--- config.mk ---
export PLATFORM = asap7
export DESIGN_NAME = wb_select_reg
export DESIGN_NICKNAME = d
export VERILOG_FILES = /design/src/rtl/wb_select_reg.sv
export SDC_FILE = /design/constraint.sdc
export NUM_CORES = 1
export LEC_CHECK = 0
export BUFFER_PORTS_ARGS = -buffer_cell BUFx4_ASAP7_75t_R
export CAP_MARGIN = 25
export CORE_MARGIN = 2
export CORE_UTILIZATION = 45
export CORNER = TC
export DETAILED_ROUTE_END_ITERATION = 16
export PLACE_DENSITY_LB_ADDON = 0.1
export SLEW_MARGIN = 20
export SYNTH_ARGS = -nofsm -noshare
export SYNTH_HDL_FRONTEND = slang
export SYNTH_SLANG_ARGS = --single-unit
--- constraint.sdc ---
# times in ps, capacitances in fF
create_clock -name clk -period 621 [get_ports clk]
set_input_delay 0 -clock clk [delete_from_list [all_inputs] [get_ports clk]]
set_output_delay 0 -clock clk [all_outputs]
set_load 5 [all_outputs]
--- src/rtl/wb_select_reg.sv ---
// wb_select_reg: selects one of NSRC DATA_W-bit bus sources, or a fixed
// constant, into a one-entry write-back register with a valid/ready
// handshake on both sides. Latency is one cycle. in_ready is the only
// combinational output.
//
// Optional feature macro WB_SEL_ERR_EN:
//   defined   - an accepted select above NSRC is dropped without touching
//               wb_data/wb_valid, and sets the sticky sel_err flag.
//   undefined - an accepted select above NSRC loads zero; sel_err is
//               constant 0.
module wb_select_reg #(
  parameter int DATA_W    = 32,
  parameter int NSRC      = 8,
  parameter int SEL_W     = 4,
  parameter int CONST_VAL = 227
) (
  input  logic                   clk,
  input  logic                   reset,
  input  logic [SEL_W-1:0]       sel,
  input  logic [NSRC*DATA_W-1:0] src_bus,
  input  logic                   in_valid,
  output logic                   in_ready,
  output logic [DATA_W-1:0]      wb_data,
  output logic                   wb_valid,
  input  logic                   wb_ready,
  output logic                   sel_err
);

  // Select index that returns the constant; anything above it is illegal.
  localparam logic [SEL_W-1:0]  CONST_SEL  = SEL_W'(NSRC);
  localparam logic [DATA_W-1:0] CONST_WORD = DATA_W'(CONST_VAL);

  logic              accept;
  logic              consume;
  logic              load_en;
  logic [DATA_W-1:0] load_data;

  // The slot can take new data when it is empty or being drained this cycle.
  assign in_ready = !wb_valid || wb_ready;
  assign accept   = in_valid && in_ready;
  assign consume  = wb_valid && wb_ready;

  // Source decode: legal sources, the constant slot, zero for anything else.
  always_comb begin
    // NOTE: the default assignment first keeps this block free of inferred
    // latches when sel matches no branch.
    load_data = '0;
    for (int k = 0; k < NSRC; k++) begin
      if (sel == SEL_W'(k)) begin
        load_data = src_bus[k*DATA_W +: DATA_W];
      end
    end
    if (sel == CONST_SEL) begin
      load_data = CONST_WORD;
    end
  end

`ifdef WB_SEL_ERR_EN
  logic sel_illegal;
  logic sel_err_q;

  assign sel_illegal = (sel > CONST_SEL);
  // An illegal select still completes the handshake but never loads.
  assign load_en     = accept && !sel_illegal;
  assign sel_err     = sel_err_q;

  // Sticky error flag: set by any accepted illegal select, cleared by reset.
  always_ff @(posedge clk) begin
    if (reset) begin
      sel_err_q <= 1'b0;
    end else if (accept && sel_illegal) begin
      sel_err_q <= 1'b1;
    end
  end
`else
  // Illegal selects load the zero produced by the decode default.
  assign load_en = accept;
  assign sel_err = 1'b0;
`endif

  // Output register: load on accept, otherwise drop valid once consumed.
  // wb_data keeps its value on consume so a late reader still sees it.
  always_ff @(posedge clk) begin
    // NOTE: state uses non-blocking assignments so every register samples
    // pre-edge values; reset is synchronous and checked first so it
    // overrides any accept or consume in the same cycle.
    if (reset) begin
      wb_data  <= '0;
      wb_valid <= 1'b0;
    end else if (load_en) begin
      wb_data  <= load_data;
      wb_valid <= 1'b1;
    end else if (consume) begin
      wb_valid <= 1'b0;
    end
  end

endmodule

# --- After elaboration in Yosys (flattened, before gate mapping) ---
# Cells that the tools add are included.
totals:
  ff_bits: 33
  inputBits: 264
  output_inout_bits: 35
  elab_cells: 27
op_classes:
  eq_ne: 8
  muxes: 11
  reduce_logical: 6
op_table:
  columns: ["operator", "count"]
  rows:
  - ["2-to-1 mux 32 bit", 9]
  - ["== test 4 x 3 -> 1 bit, second input constant", 4]
  - ["== test 4 x 2 -> 1 bit, second input constant", 2]
  - ["== test 4 x 1 -> 1 bit, second input constant", 1]
  - ["== test 4 bit, second input constant", 1]
  - ["logical NOT 4 bit", 1]
  - ["logical AND 1 bit", 2]
  - ["2-to-1 mux 1 bit", 2]
  - ["nonzero test 2 bit", 1]
  - ["logical NOT 1 bit", 1]
  - ["logical OR 1 bit", 1]

# --- Longest topological paths before layout ---
# Gate-level depths: netlist of run 1.
logic_depth:
  ltp_word: 10
  ltp_mapped: 7
  ltp_nobuf: 4

# --- Worst setup path before layout of run 1 ---
# No wires, ideal clock.
synth_path:
  path_kind: "register to register"
  from: "reg wb_valid"
  to: "reg wb_data[23]"
  arrival_ps: 211.4
  required_time_ps: 601.3
  slack_ps: 389.9
  path_stages_with_launch: 6
  n_path_buf: 1
  synth_period_minus_slack_ps: 231.1
  cell_sequence: "DFFHQNx1 -> OAI21x1 -> BUFx2 -> AO31x2 -> AO221x1 -> OA31x2"
synth_between:
  elab_chain_cells: 3
synth_rtl:
  columns: ["element", "line_no", "rtl"]
  rows:
  - ["start, declared", "24", "output logic wb_valid,"]
  - ["start signal, assigned", "89", "wb_valid <= 1'b0;"]
  - ["start signal, assigned", "92", "wb_valid <= 1'b1;"]
  - ["start signal, assigned", "94", "wb_valid <= 1'b0;"]
  - ["logical NOT 1 bit", "39", "assign in_ready = !wb_valid || wb_ready;"]
  - ["logical OR 1 bit", "39", null]
  - ["logical AND 1 bit", "40", "assign accept = in_valid && in_ready;"]
  - ["end signal, assigned", "91", "wb_data <= load_data;"]
  - ["end, declared", "23", "output logic [DATA_W-1:0] wb_data,"]
# Every way passes these cells.
# A chain may end at the register's enable or synchronous reset.

# --- Worst setup path after layout of run 1 ---
layout_path:
  from: "in sel[0]"
  to: "reg wb_data[7]"
layout_between:
  elab_chain_cells: 10
layout_rtl:
  columns: ["element", "line_no", "rtl"]
  rows:
  - ["start, declared", "19", "input logic [SEL_W-1:0] sel,"]
  - ["logical NOT 4 bit", "49", "if (sel == SEL_W'(k)) begin"]
  - ["2-to-1 mux 32 bit (8 in series)", "49", null]
  - ["2-to-1 mux 32 bit *", "53", "if (sel == CONST_SEL) begin"]
# Every way passes the cells marked *; elsewhere a longest branch is shown, timed or not.

==> impl_metrics.toml, run 1 <==
[setup_path]
cp_slowest_stage_delay_ps = 108
crit_chain = "BUFx4, INVx1, AND4x2, AO32x1, BUFx2, OA31x2, BUFx2"
crit_type = "in2reg"
cp_max_fo = 38
cpMostUsedCell = "BUFx2"
end_kind = "flip-flop"
worst-path-buf-inv = 4
cp_slowest_cell = "INVx1"
crit_arrival_ps = 363
cp_top_family = "buffers and inverters"
required_ps = 665
crit_path_start_kind = "primary input"

[grt]
grt_usage_pct = 11.7
grt_pass1_wl_um = 3340
grt.overflow.total = 0
grt_max_degree = 60
grt_pass1_vias = 5937

[worst_hold_path]
hold_path_class = "in2reg"

[route]
first_pass_iters = 4
drc = 0
dr_wl_m3_um = 889
m2_length_um = 684
avgViaCountPerCell = 7.43
antenna_left = 0
route.vias.total = 6078
top_layer_used = "M5"
wl_m4_um = 403
drt_iter0_drc = 195
wl_per_cell_um = 2.83
drt_wl_total_um = 2310

[run_status]
run_status = "completed"

[clocking]
cts_buffers = 5
cts_resized = 0
clkTransAtPathRegs_ps = 20
cts_htree_levels = 2
cts_sinks = 33
cts_tree = "built"
clock_path_buffers = 2
cts-root-buf = "BUFx4"
clk_latency_ps = 55
postCtsSetupRepairBufs = 0

[power]
ir_worst_vdd_uv = 1810
total_power_uw = 241
leakage_uw = 0.0815
p_per_area_mw_per_mm2 = 2730

[die]
chipHeight_um = 15.1
dieArea_sq_um = 228
initial_utilization_pct = 46.7
rows = 40
core_sq_um = 119
io_pins = 299
die_w_um = 15.1

[sta]
hold_ws_ps = 0.246
rsz0062_at_grt = "no"
worst_pin_slew_ps = 209
final_max_slew_viol_count = 0
fin_crit_sh_pct = 51.3
fin_tns_setup_ps = 0
setup_viol = 0
final-hold-violation-count = 0
relSlewSlack_pct = 34.6
fin_skew_ps = 2.63
fmax_mhz = 3140
period_needed_ps = 319

[cells_and_area]
area_growth_pct = 58.7
antenna_cells = 0
final-seq-area_sq_um = 9.62
drive_gt1_share_pct = 68.2
fillerInstances = 655
finalNetCount = 1002
final_area_sq_um = 88.2
multi_input_area_sq_um = 39.5

[synth]
synth_seq_area_share_pct = 17.3
ys_types = 34
yosys.area.top_type = "DFFHQNx1"
synth.area.top_cells = "DFFHQNx1 17%, OA31x2 12%, AO222x2 8.5%"
yosys.area.top_type_share_pct = 17.3
yosys_warnings = 1
synth_nets = 695
netlist_area_sq_um = 55.6
syn_avg_cell_area_sq_um = 0.129
synth_top_flop_cell = "DFFHQNx1"
async_flop_share_pct = 0
synth_cells = 431
ys_ff_latch = 33

[placement]
gp_congestion = 0.575
portBuffers = 297
dp_hpwl_um = 1880
placed_area_sq_um = 83.7

[run]
cap_violations = 0
cells in the final DEF (no fill, tap or decap), types with 3 or more instances in the layout:
cell type	Yosys	layout
OA21x2	13	13
AND2x2	48	48
BUFx4	0	302
AND3x1	34	34
AO222x2	27	27
DFFHQNx1	33	33
AO22x1	3	3
AOI21x1	33	33
INVx1	36	36
OA31x2	31	31
AND5x1	3	3
AND4x1	5	5
AO31x2	15	15
AO21x1	42	42
AO221x1	20	20
AO32x1	18	18
BUFx2	28	53
synthesized netlist by cell type (4+ instances only):
| master | n |
|---|---|
| AO221x1 | 20 |
| AO31x2 | 15 |
| DFFHQNx1 | 33 |
| OA21x2 | 13 |
| BUFx6f | 4 |
| AND3x1 | 34 |
| AO32x1 | 18 |
| OA31x2 | 31 |
| AO222x2 | 27 |
| BUFx2 | 28 |
| AO21x1 | 42 |
| BUFx3 | 14 |
| AND2x2 | 48 |
| AOI21x1 | 33 |
| INVx1 | 36 |
| AND4x1 | 5 |
final timing paths:
check,depth (start not counted),start,endpoint,slack (ps)
worst max-delay path,7,sel[0],wb_data[7],302
worst min-delay path,3,src_bus[57],wb_data[25],0.2
worst max register to register,7,wb_valid,wb_data[18],318
worst min register to register,2,wb_data[0],wb_data[0],72
metrics by stage:
step                utilization (%)  worst slack (ps)  std cells
finish                         74.2               302        818
CTS                            73.9               308        814
global placement               70.4               276        759
detailed placement             70.4               274        759
floorplan                         -               390        431
global route                   74.2               291        818
cells by family (layout without fill, tap and decap cells):
kind of cell / after synthesis / after routing / share of synthesized area [%]
DFF: 33 / 33 / 17.3
AOI/OAI and AO/OA: 205 / 205 / 53.3
and+or+nand+nor: 103 / 103 / 17.7
buffers and inverters: 89 / 396 / 11.6
other: 1 / 1 / 0.0787
report_power, final:
group	total [uW]	switching (uW)	internal (uW)
clock network	40.5	21.4	19.1
registers	72.8	3.82	69.0
logic	128	49.4	78.3
state kept, by name, indices dropped and copies added, names as in the netlist:
| register | flops |
|---|---|
| wb_data | 32 |
| wb_valid | 1 |
per-layer routing:
layer	vias up	track usage, %
M3	602	19.0
M4	200	7.86
M1	2294	-
M5	0	10.1
M6	0	0
M2	2982	21.4
M7	-	0
timing repair:
| item | CTS | global route |
|---|---|---|
| hold buffers | 48 | 4 |
| setup endpoints to repair | 0 | 0 |
| endpoints found under the hold margin | 30 | 3 |
final cells by class:
type / count / area share [%]
tie: 1 / 0.0496
tap: 80 / 2.64
timing repair buffer: 351 / 38.9
clock buffer: 7 / 0.793
sequential: 33 / 10.9
inverter: 38 / 1.97
multi-input combinational: 308 / 44.7
worst reg2reg max path: stages, from the launching register on:
cell and delay, ps:
DFFHQNx1 61, OAI21x1 26, BUFx6f 57, AO31x2 65, AO221x1 22, BUFx2 20
OA31x2 24, BUFx2 17
Power figures use the tool's default switching activity.
==> run 2, diff against run 1 <==
==> constraint.sdc (replaced) <==
# times in ps, capacitances in fF
create_clock -name clk -period 320 [get_ports clk]
set_input_delay 0 -clock clk [delete_from_list [all_inputs] [get_ports clk]]
set_output_delay 0 -clock clk [all_outputs]
set_load 5 [all_outputs]
==> run 2 against run 1 <==
Utilization is 1.7 points higher. Clock power is 150% higher. Sequential cell count stayed put. Critical path depth stayed put. Non-clock buffer count is 20 higher. Die area stayed put. First-iteration DRC count is 23% higher. Critical path type is now reg2reg. Critical endpoint is now wb_data[4]. Largest cell class unchanged. Largest power group unchanged.
==> impl_metrics.toml, run 2 (synthesized netlist as in run 1, its figures left out) <==
[setup_path]
required_ps = 365
rr_worst_depth = 7
crit_type = "reg2reg"
crit_arrival_ps = 316
startpoint = "wb_valid"
crit_path_start_kind = "flip-flop"
cp_slowest_stage_delay_ps = 62
crit_chain = "OAI21x1, BUFx6f, AO31x2, AO221x1, BUFx2, OA31x2, BUFx2"
cpMostUsedCell = "BUFx2"
cp_max_fo = 40
r2r_end = "wb_data[4]"
cp-endpoint = "wb_data[4]"
r2r_start = "wb_valid"
reg2reg_slack_ps = 49
cp_slowest_cell = "DFFHQNx1"
end_kind = "flip-flop"

[sta]
final-hold-violation-count = 0
fin_skew_ps = 2.68
relSlewSlack_pct = 61.2
fin_tns_setup_ps = 0
fmax_mhz = 3690
rsz0062_at_grt = "no"
setup_viol = 0
fin_crit_sh_pct = 84.6
period_needed_ps = 271
final_max_slew_viol_count = 0
worst_pin_slew_ps = 124

[cells_and_area]
area_growth_pct = 62.3
drive_gt1_share_pct = 69.0
largest_reg_flops = 32
layoutNonFillerInstCount = 839
top_regs = "wb_data (32), wb_valid (1)"
finalNetCount = 1022
antenna_cells = 0
final_util_pct = 75.8
fillerInstances = 617
final-seq-area_sq_um = 9.62
final_area_sq_um = 90.2
final_common_cell = "BUFx4"
largest-register = "wb_data"
layout_common_cells = "302 x BUFx4, 66 x BUFx2, 48 x AND2x2"
multi_input_area_sq_um = 39.5

[clocking]
cts-root-buf = "BUFx4"
cts_tree = "built"
clkTransAtPathRegs_ps = 22
clk_latency_ps = 55
cts_buffers = 5
clock_path_buffers = 2
cts_sinks = 33
postCtsSetupRepairBufs = 0
cts_htree_levels = 2

[worst_hold_path]
hold_path_class = "in2reg"

[placement]
dp_cells = 766
portBuffers = 297
placed_area_sq_um = 84.5
dp_hpwl_um = 1920
gp_congestion = 0.573

[power]
total_power_uw = 497
p_per_area_mw_per_mm2 = 5510
leakage_uw = 0.0842
ir_worst_vdd_uv = 4720

[die]
chipHeight_um = 15.1
dieArea_sq_um = 228
initial_utilization_pct = 46.7
rows = 40
die_w_um = 15.1
core_sq_um = 119
io_pins = 299

[route]
m2_length_um = 711
avgViaCountPerCell = 7.37
route.vias.total = 6182
drt_wl_total_um = 2350
antenna_left = 0
wl_per_cell_um = 2.80
wl_m4_um = 377
drt_iter0_drc = 239
dr_wl_m3_um = 911
first_pass_iters = 4
drc = 0

[grt]
grt_max_degree = 41
grt.overflow.total = 0
grt_usage_pct = 11.8
grt_pass1_vias = 5915
grt_pass1_wl_um = 3380

[run_status]
run_status = "completed"

[run]
cap_violations = 0
[run 2: routing by layer]
metal | up-vias | track usage, % | share of wire [%]
M1 | 2335 | - | -
M2 | 3055 | 22.1 | 30
M3 | 606 | 19.8 | 39
M4 | 186 | 6.76 | 16
M5 | 0 | 10.2 | 15
M6 | 0 | 0 | 0
M7 | - | 0 | 0
[run 2: worst max-delay path: cells and delay by family (launching register included)]
family	cells	cell delay, ps
compound gates	4	111
buf+inv	3	82
flops	1	62
[run 2: stage by stage]
stage / setup slack (ps) / hold WS [ps]
4_1_cts: 52.7 / 3.70
3_5_place_dp: 74.3 / 34.3
6_report: 49.2 / 4.51
5_1_grt: 42.1 / 3.72
2_1_floorplan: 88.9 / 5.13
3_3_place_gp: 78.2 / 33.1
[run 2: worst min path at each step]
| stage | endpoint | start | slack [ps] | depth (start not counted) |
|---|---|---|---|---|
| after floorplan | wb_valid | in_valid | 5 | 2 |
| after global placement | wb_valid | in_valid | 33 | 3 |
| after detailed placement | wb_valid | in_valid | 34 | 3 |
| after CTS | wb_data[14] | src_bus[174] | 4 | 3 |
| after global routing | wb_data[14] | src_bus[174] | 4 | 3 |
| final | wb_data[14] | src_bus[174] | 5 | 3 |
[run 2: cell type report]
| type | count | area share (%) |
|---|---|---|
| clock buffer | 8 | 1.10 |
| tap | 80 | 2.59 |
| sequential | 33 | 10.7 |
| multi-input combinational | 308 | 43.7 |
| inverter | 38 | 1.92 |
| timing repair buffer | 371 | 39.9 |
| tie | 1 | 0.0485 |
[run 2: power by group]
part           total (uW)  switching [uW]  internal (uW)
clock                 101            43.9           57.3
combinational         254            97.6            157
sequential            141            7.45            134
total                 497             149            348
[run 2: what timing repair did]
item                                   CTS  global route
endpoints found under the hold margin   31             0
hold buffers                            65             0
gates resized for setup                  0             0
==> run 3, diff against run 2 <==
==> constraint.sdc (replaced) <==
# times in ps, capacitances in fF
create_clock -name clk -period 270 [get_ports clk]
set_input_delay 0 -clock clk [delete_from_list [all_inputs] [get_ports clk]]
set_output_delay 0 -clock clk [all_outputs]
set_load 5 [all_outputs]
==> run 3 against run 2 <==
Clock skew is 0.30 ps higher. Critical path depth is the same. Critical path type unchanged. Count of clock-buffer cells in the layout stayed put. Global-route usage fell by 0.16 points. Sequential share of layout area up 0.055 points. Sequential power rose by 18%. First-iteration DRC count is 3.8% higher. Total power is 13% higher. Register-to-register slack worse by 40 ps.
==> impl_metrics.toml, run 3 (synthesized netlist as in run 1, its figures left out) <==
[placement]
dp_cells = 772
portBuffers = 297
gp_congestion = 0.588
dp_hpwl_um = 1930

[die]
die_w_um = 15.1
rows = 40
dieArea_sq_um = 228
initial_utilization_pct = 46.7
chipHeight_um = 15.1
io_pins = 299
core_sq_um = 119

[clocking]
clkTransAtPathRegs_ps = 21
cts_buffers = 5
hold_buffers = 52
postCtsSetupRepairBufs = 0
clock_path_buffers = 2
clk_latency_ps = 55
cts_sinks = 33
cts_htree_levels = 2
cts-root-buf = "BUFx4"
cts_resized = 0
cts_tree = "built"

[grt]
grt.overflow.total = 0
grt_usage_pct = 11.6
grt_pass1_vias = 5893
grt_max_degree = 34
grt_pass1_wl_um = 3340

[setup_path]
crit_path_start_kind = "flip-flop"
end_kind = "flip-flop"
crit_chain = "OAI21x1, BUFx6f, AO31x2, AO221x1, BUFx2, OA31x2, BUFx2"
required_ps = 315
cp_max_fo = 29
cp_slowest_stage_delay_ps = 61
cp_slowest_cell = "DFFHQNx1"
cpMostUsedCell = "BUFx2"
crit_arrival_ps = 306
crit_type = "reg2reg"

[route]
drt_wl_total_um = 2320
m2_length_um = 700
route.vias.total = 6238
drt_iter0_drc = 248
wl_per_cell_um = 2.78
dr_wl_m3_um = 927
avgViaCountPerCell = 7.47
drc = 0
wl_m4_um = 394
first_pass_iters = 4
antenna_left = 0

[sta]
relSlewSlack_pct = 61.7
fmax_mhz = 3840
worst_pin_slew_ps = 123
fin_crit_sh_pct = 96.5
final_max_slew_viol_count = 0
fin_tns_setup_ps = 0
fin_skew_ps = 2.98
final-hold-violation-count = 0
setup_viol = 0
period_needed_ps = 261
rsz0062_at_grt = "no"
hold_ws_ps = 2.04

[cells_and_area]
largest_reg_flops = 32
layout_common_cells = "302 x BUFx4, 58 x BUFx2, 48 x AND2x2"
area_growth_pct = 61.4
antenna_cells = 0
drive_gt1_share_pct = 68.9
largest-register = "wb_data"
layoutNonFillerInstCount = 835
final_common_cell = "BUFx4"
top_regs = "wb_data (32), wb_valid (1)"
finalNetCount = 1018

[power]
p_per_area_mw_per_mm2 = 6260
leakage_uw = 0.0836
ir_worst_vdd_uv = 4530

[run]
cap_violations = 0

[worst_hold_path]
hold_path_class = "in2reg"

[run_status]
run_status = "completed"
[run 3: cell type report]
type	count	area [sq um]
Tap cell	80	2.33
Multi-Input combinational cell	308	39.5
Inverter	38	1.74
Clock buffer	8	0.729
Tie cell	1	0.0437
Fill cell	613	29.2
Sequential cell	33	9.62
Timing Repair Buffer	367	35.8
[run 3: worst max-delay path: cells and delay by family, from the launching register on]
family / cells / cell delay, ps
AO/OA/AOI/OAI: 4 / 107
buffers and inverters: 3 / 77
flip-flops: 1 / 61
[run 3: through the flow]
stage | util, % | cell area (sq um) | power, uW | setup slack [ps]
after floorplan | - | 55.6 | 325 | 38.9
after global placement | 71.4 | 85.0 | 454 | 39.6
after detailed placement | 71.4 | 85.0 | 456 | 37.4
after CTS | 75.2 | 89.5 | 561 | 13.4
after global routing | 75.4 | 89.7 | 577 | 2.30
final | 75.4 | 89.7 | 561 | 9.47
[run 3: final timing paths]
check	startpoint	endpoint	slack, ps	cells after the start
worst max-delay path	wb_valid	wb_data[9]	9	7
worst min-delay path	src_bus[153]	wb_data[25]	2	3
worst max register to register	wb_valid	wb_data[9]	9	7
worst min register to register	wb_data[0]	wb_data[0]	70	2
[run 3: power by group]
part	internal, uW	total (uW)	switching (uW)
combinational	184	300	115
sequential	159	167	8.70
clock	44.4	94.4	50.0
[run 3: routing by layer]
metal / global-route usage [%] / part of all wire [%] / vias to the layer above
M1: - / - / 2327
M2: 21.7 / 30 / 3128
M3: 20.0 / 40 / 593
M4: 7.62 / 17 / 186
M5: 8.65 / 13 / 4
M6: 0 / 0 / 0
M7: 0 / 0 / -
